[src/rtl/mcpu_boot_loader_pkg.sv]
// Shared definitions for the MCPU program loader / RAM dumper.
// Defaults track the MCPU word width and RAM depth.
package mcpu_boot_loader_pkg;

  localparam int MCPU_WORD_SIZE = 16;
  localparam int MCPU_ADDR_SIZE = 8;
  localparam int MCPU_RAM_SIZE  = 256;

  typedef enum logic [2:0] {
    ST_IDLE     = 3'd0,
    ST_CLEAR    = 3'd1,
    ST_LOAD     = 3'd2,
    ST_RUN      = 3'd3,
    ST_DUMP_RD  = 3'd4,
    ST_DUMP_OUT = 3'd5
  } state_t;

  function automatic logic state_busy(input state_t s);
    return (s == ST_CLEAR) || (s == ST_LOAD) || (s == ST_DUMP_RD) || (s == ST_DUMP_OUT);
  endfunction

endpackage

[src/rtl/mcpu_dump_stage.sv]
// Output side of the RAM dump: presents a read word on a valid/ready stream
// and holds word and address stable while the consumer stalls.
module mcpu_dump_stage #(
  parameter int WORD_SIZE = 16,
  parameter int ADDR_SIZE = 8
) (
  input  logic                 i_clk,
  input  logic                 i_reset_n,
  input  logic                 i_rd,
  input  logic [ADDR_SIZE-1:0] i_addr,
  input  logic [WORD_SIZE-1:0] i_rdata,
  input  logic                 i_ready,
  output logic                 o_valid,
  output logic [WORD_SIZE-1:0] o_data,
  output logic [ADDR_SIZE-1:0] o_addr
);

  logic                 r_pend;
  logic                 r_held;
  logic [WORD_SIZE-1:0] r_data;
  logic [ADDR_SIZE-1:0] r_addr;

  // r_pend marks the cycle the synchronous RAM delivers the word; it is
  // passed straight through then, and captured only if the consumer stalls.
  always_ff @(posedge i_clk or negedge i_reset_n) begin
    if (!i_reset_n) begin
      r_pend <= 1'b0;
      r_held <= 1'b0;
      r_data <= '0;
      r_addr <= '0;
    end else begin
      r_pend <= i_rd;
      if (i_rd) r_addr <= i_addr;
      if (r_pend && !i_ready) begin
        r_data <= i_rdata;
        r_held <= 1'b1;
      end else if (r_held && i_ready) begin
        r_held <= 1'b0;
      end
    end
  end

  assign o_valid = r_pend | r_held;
  assign o_data  = r_pend ? i_rdata : r_data;
  assign o_addr  = r_addr;

endmodule

[src/rtl/mcpu_boot_loader.sv]
// MCPU program loader: clears RAM, streams a program in, releases the CPU,
// and can dump the whole RAM back out over a valid/ready stream.
module mcpu_boot_loader
  import mcpu_boot_loader_pkg::*;
#(
  parameter int WORD_SIZE     = MCPU_WORD_SIZE,
  parameter int ADDR_SIZE     = MCPU_ADDR_SIZE,
  parameter int RAM_SIZE      = MCPU_RAM_SIZE,
  parameter int CLEAR_ON_LOAD = 1
) (
  input  logic                 clk,
  input  logic                 reset,
  input  logic                 start_load,
  input  logic                 start_dump,
  input  logic [ADDR_SIZE:0]   load_len,
  input  logic                 in_valid,
  input  logic [WORD_SIZE-1:0] in_data,
  output logic                 in_ready,
  output logic                 out_valid,
  output logic [WORD_SIZE-1:0] out_data,
  output logic [ADDR_SIZE-1:0] out_addr,
  input  logic                 out_ready,
  output logic                 mem_we,
  output logic [ADDR_SIZE-1:0] mem_addr,
  output logic [WORD_SIZE-1:0] mem_wdata,
  input  logic [WORD_SIZE-1:0] mem_rdata,
  output logic                 cpu_reset,
  output logic                 busy,
  output logic                 done,
  output logic                 error,
  output logic [WORD_SIZE-1:0] checksum
);

  localparam int CW = ADDR_SIZE + 1;
  localparam logic [CW-1:0] LP_RAM_SIZE = CW'(RAM_SIZE);
  localparam logic [CW-1:0] LP_LAST     = CW'(RAM_SIZE - 1);

  function automatic logic [WORD_SIZE-1:0] sum_wrap(input logic [WORD_SIZE-1:0] a,
                                                     input logic [WORD_SIZE-1:0] b);
    return a + b;
  endfunction

  state_t               r_state;
  logic [CW-1:0]        r_cnt;
  logic [CW-1:0]        r_len;
  logic [WORD_SIZE-1:0] r_sum;
  logic                 r_done;
  logic                 r_error;

  logic w_in_ready;
  logic w_load_fire;
  logic w_out_fire;
  logic w_dump_rd;

  assign w_in_ready  = (r_state == ST_LOAD) && (r_cnt < r_len);
  assign w_load_fire = w_in_ready && in_valid;
  assign w_out_fire  = (r_state == ST_DUMP_OUT) && out_valid && out_ready;
  assign w_dump_rd   = (r_state == ST_DUMP_RD);

  // RAM port follows the state directly so a load word is written the
  // same cycle it is accepted.
  always_comb begin
    mem_we    = 1'b0;
    mem_addr  = '0;
    mem_wdata = '0;
    case (r_state)
      ST_CLEAR: begin
        mem_we   = 1'b1;
        mem_addr = r_cnt[ADDR_SIZE-1:0];
      end
      ST_LOAD: begin
        mem_we    = w_load_fire;
        mem_addr  = r_cnt[ADDR_SIZE-1:0];
        mem_wdata = w_load_fire ? in_data : '0;
      end
      ST_DUMP_RD, ST_DUMP_OUT: mem_addr = r_cnt[ADDR_SIZE-1:0];
      default: ;
    endcase
  end

  always_ff @(posedge clk or negedge reset) begin
    if (!reset) begin
      r_state <= ST_IDLE;
      r_cnt   <= '0;
      r_len   <= '0;
      r_sum   <= '0;
      r_done  <= 1'b0;
      r_error <= 1'b0;
    end else begin
      r_done <= 1'b0;
      case (r_state)
        ST_IDLE, ST_RUN: begin
          if (start_load) begin
            if (load_len > LP_RAM_SIZE) begin
              r_error <= 1'b1;
              r_state <= ST_IDLE;
            end else begin
              r_len   <= load_len;
              r_sum   <= '0;
              r_error <= 1'b0;
              r_cnt   <= '0;
              r_state <= (CLEAR_ON_LOAD != 0) ? ST_CLEAR : ST_LOAD;
            end
          end else if (start_dump) begin
            r_error <= 1'b0;
            r_cnt   <= '0;
            r_state <= ST_DUMP_RD;
          end
        end
        ST_CLEAR: begin
          if (r_cnt == LP_LAST) begin
            r_cnt   <= '0;
            r_state <= ST_LOAD;
          end else begin
            r_cnt <= r_cnt + 1'b1;
          end
        end
        ST_LOAD: begin
          if (w_load_fire) begin
            r_sum <= sum_wrap(r_sum, in_data);
            r_cnt <= r_cnt + 1'b1;
            if ((r_cnt + 1'b1) == r_len) begin
              r_state <= ST_RUN;
              r_done  <= 1'b1;
            end
          end else if (r_cnt >= r_len) begin
            r_state <= ST_RUN;
            r_done  <= 1'b1;
          end
        end
        ST_DUMP_RD: r_state <= ST_DUMP_OUT;
        ST_DUMP_OUT: begin
          if (w_out_fire) begin
            if (r_cnt == LP_LAST) begin
              r_state <= ST_IDLE;
              r_done  <= 1'b1;
            end else begin
              r_cnt   <= r_cnt + 1'b1;
              r_state <= ST_DUMP_RD;
            end
          end
        end
        default: r_state <= ST_IDLE;
      endcase
    end
  end

  mcpu_dump_stage #(
    .WORD_SIZE(WORD_SIZE),
    .ADDR_SIZE(ADDR_SIZE)
  ) u_dump (
    .i_clk    (clk),
    .i_reset_n(reset),
    .i_rd     (w_dump_rd),
    .i_addr   (r_cnt[ADDR_SIZE-1:0]),
    .i_rdata  (mem_rdata),
    .i_ready  (out_ready),
    .o_valid  (out_valid),
    .o_data   (out_data),
    .o_addr   (out_addr)
  );

  assign in_ready  = w_in_ready;
  assign cpu_reset = (r_state != ST_RUN);
  assign busy      = state_busy(r_state);
  assign done      = r_done;
  assign error     = r_error;
  assign checksum  = r_sum;

endmodule

[config.mk]
export PLATFORM = asap7
export DESIGN_NAME = mcpu_boot_loader
export DESIGN_NICKNAME = d
export VERILOG_FILES = /design/src/rtl/mcpu_boot_loader_pkg.sv /design/src/rtl/mcpu_dump_stage.sv /design/src/rtl/mcpu_boot_loader.sv
export SDC_FILE = /design/constraint.sdc
export NUM_CORES = 1
export LEC_CHECK = 0
export ABC_AREA = 0
export BUFFER_PORTS_ARGS = -buffer_cell BUFx2_ASAP7_75t_R
export CORE_ASPECT_RATIO = 1.75
export CORE_UTILIZATION = 28
export CORNER = TC
export CTS_BUF_LIST = BUFx8_ASAP7_75t_R
export CTS_CLUSTER_DIAMETER = 8
export DETAILED_ROUTE_END_ITERATION = 10
export PLACE_DENSITY = 0.5
export RECOVER_POWER = 50
export SLEW_MARGIN = 15
export SYNTH_ARGS = -nofsm -noshare
export SYNTH_HDL_FRONTEND = slang
export SYNTH_SLANG_ARGS = --single-unit
[constraint.sdc]
# times in ps, capacitances in fF
create_clock -name clk -period 778 [get_ports clk]
set_input_delay 77.8 -clock clk [delete_from_list [all_inputs] [get_ports clk]]
set_output_delay 77.8 -clock clk [all_outputs]
set_load 2 [all_outputs]
==> results of run 1 <==
==> cell usage after synthesis, types with 6 or more instances <==
library cell,count
DFFASRHQNx1,65
AO21x1,63
INVx1,57
NAND2x1,50
NOR2x1,45
AND2x2,40
OAI21x1,32
BUFx2,28
XNOR2x2,24
OA21x2,18
OR3x1,16
AND3x1,14
XOR2x2,13
OA211x2,11
AOI21x1,9
MAJx2,9
AO32x1,8
OR4x1,8
OR2x2,6
==> per-layer routing <==
layer | global-route usage | wire length [µm]
M2 | 0.1230 | 602
M3 | 0.1490 | 953
M4 | 0.02194 | 115
M5 | 0.02593 | 72
M6 | 0 | 0
M7 | 0 | 0
==> path summary, 6_finish.rpt <==
kind | to | slack [ps] | cells after the start
worst max-delay path | mem_wdata[0] | 253 | 8
worst min-delay path | u_dump.r_held | 38 | 2
worst max register to register | r_state[0] | 322 | 9
worst min register to register | u_dump.r_held | 60 | 1
max in group asynchronous | checksum[2] | 614 | 2
min in group asynchronous | u_dump.o_addr[0] | 97 | 2
==> report_power, final <==
part | internal [mW] | total, mW | switching (mW)
clock | 0.0471 | 0.0907 | 0.0435
combinational | 0.210 | 0.426 | 0.216
sequential | 0.149 | 0.197 | 0.0487
total | 0.406 | 0.714 | 0.308
==> critical path: stages, from the launching register on <==
cell and delay, ps:
DFFASRHQNx1 85, XNOR2x2 49, OA21x2 22, AO32x1 33
AOI21x1 15, AND3x1 39, AND2x2 76, AND2x2 41
BUFx2 22
==> flip-flops by register name (all words and copies together), names as in the netlist <==
name / cells
error: 1
u_dump.r_data: 16
r_state: 3
checksum: 16
u_dump.r_held: 1
r_cnt: 9
done: 1
u_dump.r_pend: 1
u_dump.o_addr: 8
r_len: 9
==> layout make-up <==
type | instances | area, µm² | area share
multi-input cells | 395 | 41.48 | 0.4769
tie cells | 65 | 2.843 | 0.03269
inverters | 57 | 2.493 | 0.02867
clock inverters | 6 | 0.5103 | 0.005868
well taps | 154 | 4.491 | 0.05163
repair buffers | 120 | 8.763 | 0.1008
flip-flops and latches | 65 | 24.64 | 0.2833
clock buffers | 10 | 1.750 | 0.02012
==> kinds of logic (layout without fill, tap and decap cells) <==
family,Yosys count,count (layout),share of synthesized area
other,1,65,0.0006174
xor gates and xnor gates,37,37,0.08376
AOI/OAI and AO/OA,158,158,0.2400
buffers and inverters,86,193,0.06606
and+or+nand+nor,190,190,0.2422
adders and majority gates,10,10,0.01955
DFF,65,65,0.3478
==> through the flow <==
stage          worst slack (ps)  cell area, µm²  power (mW)
2_1_floorplan             340.9           73.64      0.5396
3_3_place_gp              320.2           84.74      0.6262
3_5_place_dp              314.4           84.74      0.6289
4_1_cts                   249.8           87.00      0.7217
5_1_grt                   235.5           86.97      0.7468
6_report                  252.6           86.97      0.7142
==> flow_summary.ini, run 1 <==
[placed_design]
place.port_buffers = 117
numPlacedInstances = 856
place_congestion = 0.5359
hpwl_um = 1321

[cts]
cts_resized = 0
htreeDepth = 3
cts_buffers = 9
cts_root_buf = BUFx8
cts_sinks = 65
cts_setup_buffers = 0
path_clk_slew_ps = 16
cts_hold_buf = 0
clk_path_buf_depth = 2
cts_tree = built
clkLatencyLatePin_ps = 56

[floorplan]
fp.coreArea_um2 = 249.2
pin_count = 118
fp.dieW_um = 14.02
placementRows = 77
die_area_um2 = 323.1
initial_core_util = 0.2843
dieHeight_um = 23.04

[timing]
layout_min_cycle_time_ps = 525.4
worst_pin_slew_ps = 314.0
skew_ps = 3.479
hold_ws_ps = 38.09
max_freq_ghz = 1.903
rsz0062_at_grt = false
drv_slew = 0
finalHoldViolCount = 0
post-route-period-util = 0.6753
finalSetupViolCount = 0
setup_tns_ps = 0
slew_headroom = 0.01867

[detailed_routing]
remaining_drc_errors = 0
vias_per_cell = 6.195
num_vias = 5402
drtIter0Drc = 123
antenna_left = 0
routedWlPerCell_um = 1.999
first_pass_iters = 3
wirelength_um = 1743

[yosys]
synthFlopType = DFFASRHQNx1
syn-instance-count = 547
yosysWarningCount = 1
synth_seq_area_share = 0.3478
avgSynthCellArea_um2 = 0.1295
synth.distinct_cells = 35
syn_area_um2 = 70.84
synthDominantCellAreaShare = 0.3478
synth_seq_cells = 65
synthTopCellsByArea = DFFASRHQNx1 35%, AO21x1 7.8%, NAND2x1 6.2%
synthArstFlopShare = 1.000
yosysTopAreaCell = DFFASRHQNx1

[finish]
layout-drive-gt1-share = 0.3649
n_antenna_cell = 0
final_cell_mix = 119 x BUFx2, 65 x DFFASRHQNx1, 65 x TIEHIx1
nNetsFinal = 761
final_common_cell = BUFx2
finish.utilization = 0.3490
fin_cells = 872
area_delta_synth_final_pct = 22.76
n_fill_cell = 1287

[pwr]
p_per_area_nw_per_um2 = 8212
p_leak_nw = 61.82
peakVddDrop_mv = 1.573

[min_path]
hold_path_class = in2reg
min_from = out_ready

[worst_setup_path]
arrival_ps = 448
worstSetupPathType = reg2out
cp-end-kind = output port
start_kind = flip-flop
crit_fanout = 32
crit_start = r_cnt[7]
worstPathRequired_ps = 700
r2r_start = r_cnt[2]

[global_routing]
track_usage = 0.06613
grt_pass1_wl_um = 2693
grt_start_max_net_pins = 66
grt_pass1_vias = 5242
grt_overflow_total = 0

[status]
status = finished clean

[flow_run]
drv_cap = 0
No activity file was read; power rests on OpenSTA's default activity.
==> inputs of run 2 (changes only) <==
--- a/config.mk
+++ b/config.mk
@@ -5,7 +5,7 @@
 export SDC_FILE = /design/constraint.sdc
 export NUM_CORES = 1
 export LEC_CHECK = 0
-export ABC_AREA = 0
+export ABC_AREA = 1
 export BUFFER_PORTS_ARGS = -buffer_cell BUFx2_ASAP7_75t_R
 export CORE_ASPECT_RATIO = 1.75
 export CORE_UTILIZATION = 28
@@ -13,7 +13,7 @@
 export CTS_BUF_LIST = BUFx8_ASAP7_75t_R
 export CTS_CLUSTER_DIAMETER = 8
 export DETAILED_ROUTE_END_ITERATION = 10
-export PLACE_DENSITY = 0.5
+export PLACE_DENSITY = 0.52
 export RECOVER_POWER = 50
 export SLEW_MARGIN = 15
 export SYNTH_ARGS = -nofsm -noshare
==> constraint.sdc (replaced) <==
# times in ps, capacitances in fF
create_clock -name clk -period 465 [get_ports clk]
set_input_delay 46.5 -clock clk [delete_from_list [all_inputs] [get_ports clk]]
set_output_delay 46.5 -clock clk [all_outputs]
set_load 2 [all_outputs]
==> run 2 against run 1 <==
  * Sequential share of layout area down 1.6 points
  * Critical path type unchanged
  * Hold slack worse by 31 ps
  * Sequential power up 42%
  * Via count up 0.39%
  * Non-clock buffer count up 5
  * Register-to-register slack worse by 250 ps
  * Count of clock-buffer cells in the layout down 1
  * Largest power group unchanged
  * Largest cell class unchanged
==> flow_summary.ini, run 2 <==
[min_path]
hold_path_class = in2reg

[yosys]
synth_most_common_cell = NOR2x1
syn-instance-count = 601
synth_seq_area_share = 0.3247
synth_comb_area_leader = simple AND/OR/NAND/NOR gates
synth-simple-area-share = 0.2667
syn_area_um2 = 75.89
synth_seq_cells = 65
synthTopCellsByArea = DFFASRHQNx1 32%, NOR2x1 12%, OAI21x1 9.7%
synthDominantCellAreaShare = 0.3247
synth_compound_area_frac = 0.2238
synth_xor_area_frac = 0.09337
synth_fa_ha_area_frac = 0.006148
synthFlopType = DFFASRHQNx1
yosysTopAreaCell = DFFASRHQNx1
yosysWarningCount = 1
yosys-top-cells-count = 102 x NOR2x1, 86 x INVx1, 65 x DFFASRHQNx1
synth.distinct_cells = 36
synthArstFlopShare = 1.000
avgSynthCellArea_um2 = 0.1263

[flow_run]
drv_cap = 0

[cts]
cts_root_buf = BUFx8
cts_setup_buffers = 0
cts_tree = built
clkLatencyLatePin_ps = 55
clk_path_buf_depth = 2
htreeDepth = 3
cts_buffers = 9
cts_sinks = 65
cts_resized = 0
path_clk_slew_ps = 15

[worst_setup_path]
start_kind = flip-flop
endpoint = mem_addr[4]
r2r_cells = 9
cp_cell_sequence = INVx1 > NOR2x1 > INVx2 > AND3x1 > NOR2x1 > BUFx2
critPathMaxStageDelay_ps = 83
cp-end-kind = output port
cpMostUsedCell = NOR2x1
cp_slowest_cell = DFFASRHQNx1
worstPathRequired_ps = 419
r2r_end = checksum[7]
r2r_start = r_cnt[0]
rrSetupSlack_ps = 73
crit_fanout = 9
worstSetupPathType = reg2out
crit_start = r_state[2]
arrival_ps = 381

[timing]
slew_headroom = 0.2384
skew_ps = 3.521
rsz0062_at_grt = false
post-route-period-util = 0.9192
worst_pin_slew_ps = 243.7
drv_slew = 0
max_freq_ghz = 2.340
setup_tns_ps = 0
layout_min_cycle_time_ps = 427.4
finalSetupViolCount = 0
finalHoldViolCount = 0

[detailed_routing]
drtIter0Drc = 80
num_vias = 5423
first_pass_iters = 2
wirelength_m2_um = 621
remaining_drc_errors = 0
routedWlPerCell_um = 1.872
dr_wl_m4_um = 108
vias_per_cell = 5.757
antenna_left = 0
routed.top_layer = M5
wl_m3_um = 971
wirelength_um = 1763

[pwr]
finalPower_mw = 1.093
p_per_area_nw_per_um2 = 11850
peakVddDrop_mv = 2.613
p_leak_nw = 66.37

[finish]
area_delta_synth_final_pct = 21.63
final_cell_mix = 120 x BUFx2, 102 x NOR2x1, 87 x INVx1
nNetsFinal = 825
finish.instance_area_um2 = 92.31
final_common_cell = BUFx2
layout-drive-gt1-share = 0.2839
n_antenna_cell = 0

[placed_design]
hpwl_um = 1435
place.port_buffers = 117
place_area_um2 = 90.24
place_congestion = 0.5533

[floorplan]
placementRows = 80
pin_count = 118
die_area_um2 = 343.4
fp.coreArea_um2 = 267.1
dieHeight_um = 23.78
initial_core_util = 0.2841
fp.dieW_um = 14.44

[global_routing]
grt_pass1_vias = 5324
grt_start_max_net_pins = 54
grt_overflow_total = 0
grt_pass1_wl_um = 2753
track_usage = 0.06424

[status]
status = finished clean
[run 2: worst min-delay path by stage]
stage	to	cells past startpoint	startpoint	slack [ps]
global route	u_dump.r_held	2	out_ready	5
floorplan	checksum[0]	0	reset	25
CTS	u_dump.r_held	2	out_ready	3
finish	u_dump.r_held	2	out_ready	7
detailed placement	u_dump.r_data[1]	1	reset	53
global placement	u_dump.r_data[1]	1	reset	53
[run 2: critical path, delay by kind of cell (launching register included)]
| kind | cells | cell delay [ps] |
|---|---|---|
| AND/OR/NAND/NOR | 3 | 142 |
| flip-flops | 1 | 83 |
| buffers and inverters | 3 | 96 |
[run 2: what timing repair did]
action | in CTS | in global routing
hold buffers | 1 | 0
hold endpoints to repair | 12 | 0
setup endpoints to repair | 0 | 0
[run 2: area by class of cell]
cell class              instances  area, µm²
tie cells                      65      2.843
well taps                     160      4.666
flip-flops and latches         65      24.64
multi-input cells             418      44.78
repair buffers                125      9.185
fillers                      1414      174.8
inverters                      93      4.170
clock inverters                 7     0.4520
clock buffers                   9      1.575
[run 2: routing by layer]
layer  GRT usage  up-vias
M5       0.02187        0
M1             -     2180
M3        0.1484      209
M7             0        -
M2        0.1212     2974
M4       0.01895       60
M6             0        0
[run 2: cells by family (layout without fill, tap and decap cells)]
| kind of cell | after synthesis | in the layout |
|---|---|---|
| simple gates | 210 | 210 |
| compound gates | 161 | 161 |
| buf+inv | 117 | 234 |
| flops | 65 | 65 |
| xor+xnor | 44 | 44 |
| fa+ha+maj | 3 | 3 |
| other cells | 1 | 65 |
[run 2: power breakdown]
part | switching, mW | total (mW) | internal, mW
registers | 0.0648 | 0.280 | 0.216
logic | 0.389 | 0.677 | 0.289
clock network | 0.0653 | 0.135 | 0.0701
total | 0.519 | 1.09 | 0.574
[run 2: metrics by stage]
| step | hold WS [ps] | utilization | instances | setup WS (ps) |
|---|---|---|---|---|
| 2_1_floorplan | 25.34 | - | 665 | 121.1 |
| 3_3_place_gp | 53.03 | 0.3378 | 925 | 72.58 |
| 3_5_place_dp | 53.30 | 0.3378 | 925 | 69.24 |
| 4_1_cts | 3.041 | 0.3457 | 942 | 34.31 |
| 5_1_grt | 4.756 | 0.3456 | 942 | 24.13 |
| 6_report | 6.960 | 0.3456 | 942 | 37.59 |
==> inputs of run 3 (changes only) <==
--- a/config.mk
+++ b/config.mk
@@ -5,7 +5,6 @@
 export SDC_FILE = /design/constraint.sdc
 export NUM_CORES = 1
 export LEC_CHECK = 0
-export ABC_AREA = 1
 export BUFFER_PORTS_ARGS = -buffer_cell BUFx2_ASAP7_75t_R
 export CORE_ASPECT_RATIO = 1.75
 export CORE_UTILIZATION = 28
==> run 3 against run 2 <==
  * Final cell count shrank 6.1%
  * Worst setup slack got worse by 15 ps
  * First-iteration DRC count is 13% higher
  * Via count is 0.83% lower
  * Combinational power grew 6.8%
  * Sequential power grew 15%
  * Clock skew fell by 0.21 ps
  * Routed wire length down 4.9%
  * Hold slack got worse by 0.87 ps
  * Power increased by 8.1%
  * Critical path depth is 3 higher
  * Critical endpoint is now mem_wdata[8]
  * Largest cell class unchanged
==> flow_summary.ini, run 3 (synthesis gave the netlist of run 1 again) <==
[timing]
hold_ws_ps = 6.085
post-route-period-util = 0.9508
finalSetupViolCount = 0
drv_slew = 0
slew_headroom = 0.3529
setup_tns_ps = 0
layout_min_cycle_time_ps = 442.1
max_freq_ghz = 2.262
rsz0062_at_grt = false
finalHoldViolCount = 0
skew_ps = 3.313
worst_pin_slew_ps = 207.1

[pwr]
seq_power_share = 0.271
p_comb_frac = 0.612
power_frac_clock = 0.117
finalPower_mw = 1.182
peakVddDrop_mv = 2.597
p_sw_frac = 0.4266
intPower_mw = 0.6774
p_per_area_nw_per_um2 = 13420
p_leak_nw = 64.22
switchingPower_mw = 0.5041

[status]
status = finished clean

[worst_setup_path]
worstSetupPathType = reg2out
r2r_cells = 9
arrival_ps = 396
crit_fanout = 13
r2r_start = r_cnt[1]
path_depth = 9
crit_buf_inv = 2
cp_cell_sequence = XNOR2x2 > OA21x2 > AO32x1 > AOI21x1 > AND3x2 > AND2x4 > BUFx3 > AND2x2 > BUFx2
start_kind = flip-flop
critPathMaxStageDelay_ps = 73
worstPathRequired_ps = 419
cp_slowest_cell = DFFASRHQNx1
r2r_end = r_state[0]
crit_start = r_cnt[7]
cp-end-kind = output port
rrSetupSlack_ps = 51
endpoint = mem_wdata[8]
cp_top_family = simple AND/OR/NAND/NOR gates

[finish]
n_antenna_cell = 0
layout-drive-gt1-share = 0.3748
nNetsFinal = 774
n_fill_cell = 1290
area_delta_synth_final_pct = 24.24
final_cell_mix = 119 x BUFx2, 65 x DFFASRHQNx1, 65 x TIEHIx1
final_common_cell = BUFx2

[cts]
cts_buffers = 9
clkLatencyLatePin_ps = 55
cts_hold_buf = 0
htreeDepth = 3
cts_sinks = 65
cts_tree = built
cts_root_buf = BUFx8
clk_path_buf_depth = 2
path_clk_slew_ps = 15

[detailed_routing]
vias_per_cell = 6.077
first_pass_iters = 3
antenna_left = 0
drtIter0Drc = 90
wl_m3_um = 911
wirelength_m2_um = 579
routedWlPerCell_um = 1.894
num_vias = 5378
remaining_drc_errors = 0
wirelength_um = 1676
dr_wl_m4_um = 100

[floorplan]
dieHeight_um = 23.04
initial_core_util = 0.2843
die_area_um2 = 323.1
fp.dieW_um = 14.02
pin_count = 118
fp.coreArea_um2 = 249.2
placementRows = 77

[placed_design]
place_congestion = 0.5354
hpwl_um = 1305
place.port_buffers = 117

[global_routing]
grt_pass1_wl_um = 2636
grt_overflow_total = 0
grt_start_max_net_pins = 46
grt_pass1_vias = 5307
track_usage = 0.06489

[min_path]
hold_path_class = in2reg

[flow_run]
drv_cap = 0
-- run 3: layer usage --
layer | share of wire | track usage
M3 | 0.54 | 0.1457
M5 | 0.050 | 0.03282
M4 | 0.060 | 0.01487
M6 | 0 | 0
M2 | 0.35 | 0.1207
M7 | 0 | 0
-- run 3: how the worst min path moves through the flow --
| stage | startpoint | endpoint | slack, ps | cells past startpoint |
|---|---|---|---|---|
| after CTS | out_ready | u_dump.r_held | 3 | 2 |
| final | out_ready | u_dump.r_held | 6 | 2 |
| after global routing | out_ready | u_dump.r_held | 3 | 2 |
| after floorplan | reset | checksum[0] | 25 | 0 |
| after global placement | u_dump.r_held | u_dump.r_held | 60 | 1 |
| after detailed placement | u_dump.r_held | u_dump.r_held | 61 | 1 |
-- run 3: timing repair --
action,4_1_cts,5_1_grt
setup buffers,3,0
setup endpoints to repair,6,13
resized for setup,0,2
-- run 3: power by group through the flow --
stage | Combinational [mW] | Sequential, mW | Clock, mW
after detailed placement | 0.727 | 0.325 | 0
after CTS | 0.730 | 0.322 | 0.143
after floorplan | 0.590 | 0.313 | 0
after global routing | 0.763 | 0.327 | 0.149
after global placement | 0.727 | 0.325 | 0
final | 0.723 | 0.321 | 0.138
-- run 3: cell type report --
class	instances	area [µm²]	area share
multi-input cells	395	41.55	0.4721
flip-flops and latches	65	24.64	0.2799
repair buffers	133	9.958	0.1131
well taps	154	4.491	0.05102
tie cells	65	2.843	0.03230
inverters	57	2.493	0.02833
clock buffers	9	1.575	0.01789
clock inverters	7	0.4666	0.005301
-- run 3: stage by stage --
step | area, µm² | setup WS, ps | std cells | util
after floorplan | 73.64 | 55.15 | 611 | -
after global placement | 85.67 | 59.18 | 866 | 0.3437
after detailed placement | 85.67 | 54.46 | 866 | 0.3437
after CTS | 87.98 | 0.5982 | 885 | 0.3530
after global routing | 88.02 | 5.850 | 885 | 0.3532
final | 88.02 | 22.90 | 885 | 0.3532
-- run 3: worst reg2reg max path, stage by stage, from the launching register on --
cell	delay (ps)
DFFASRHQNx1	61
OR5x1	66
OR3x2	50
NOR2x1	27
XNOR2x2	40
OR4x1	46
OA21x2	30
OR2x2	27
OR4x1	39
AND2x2	21
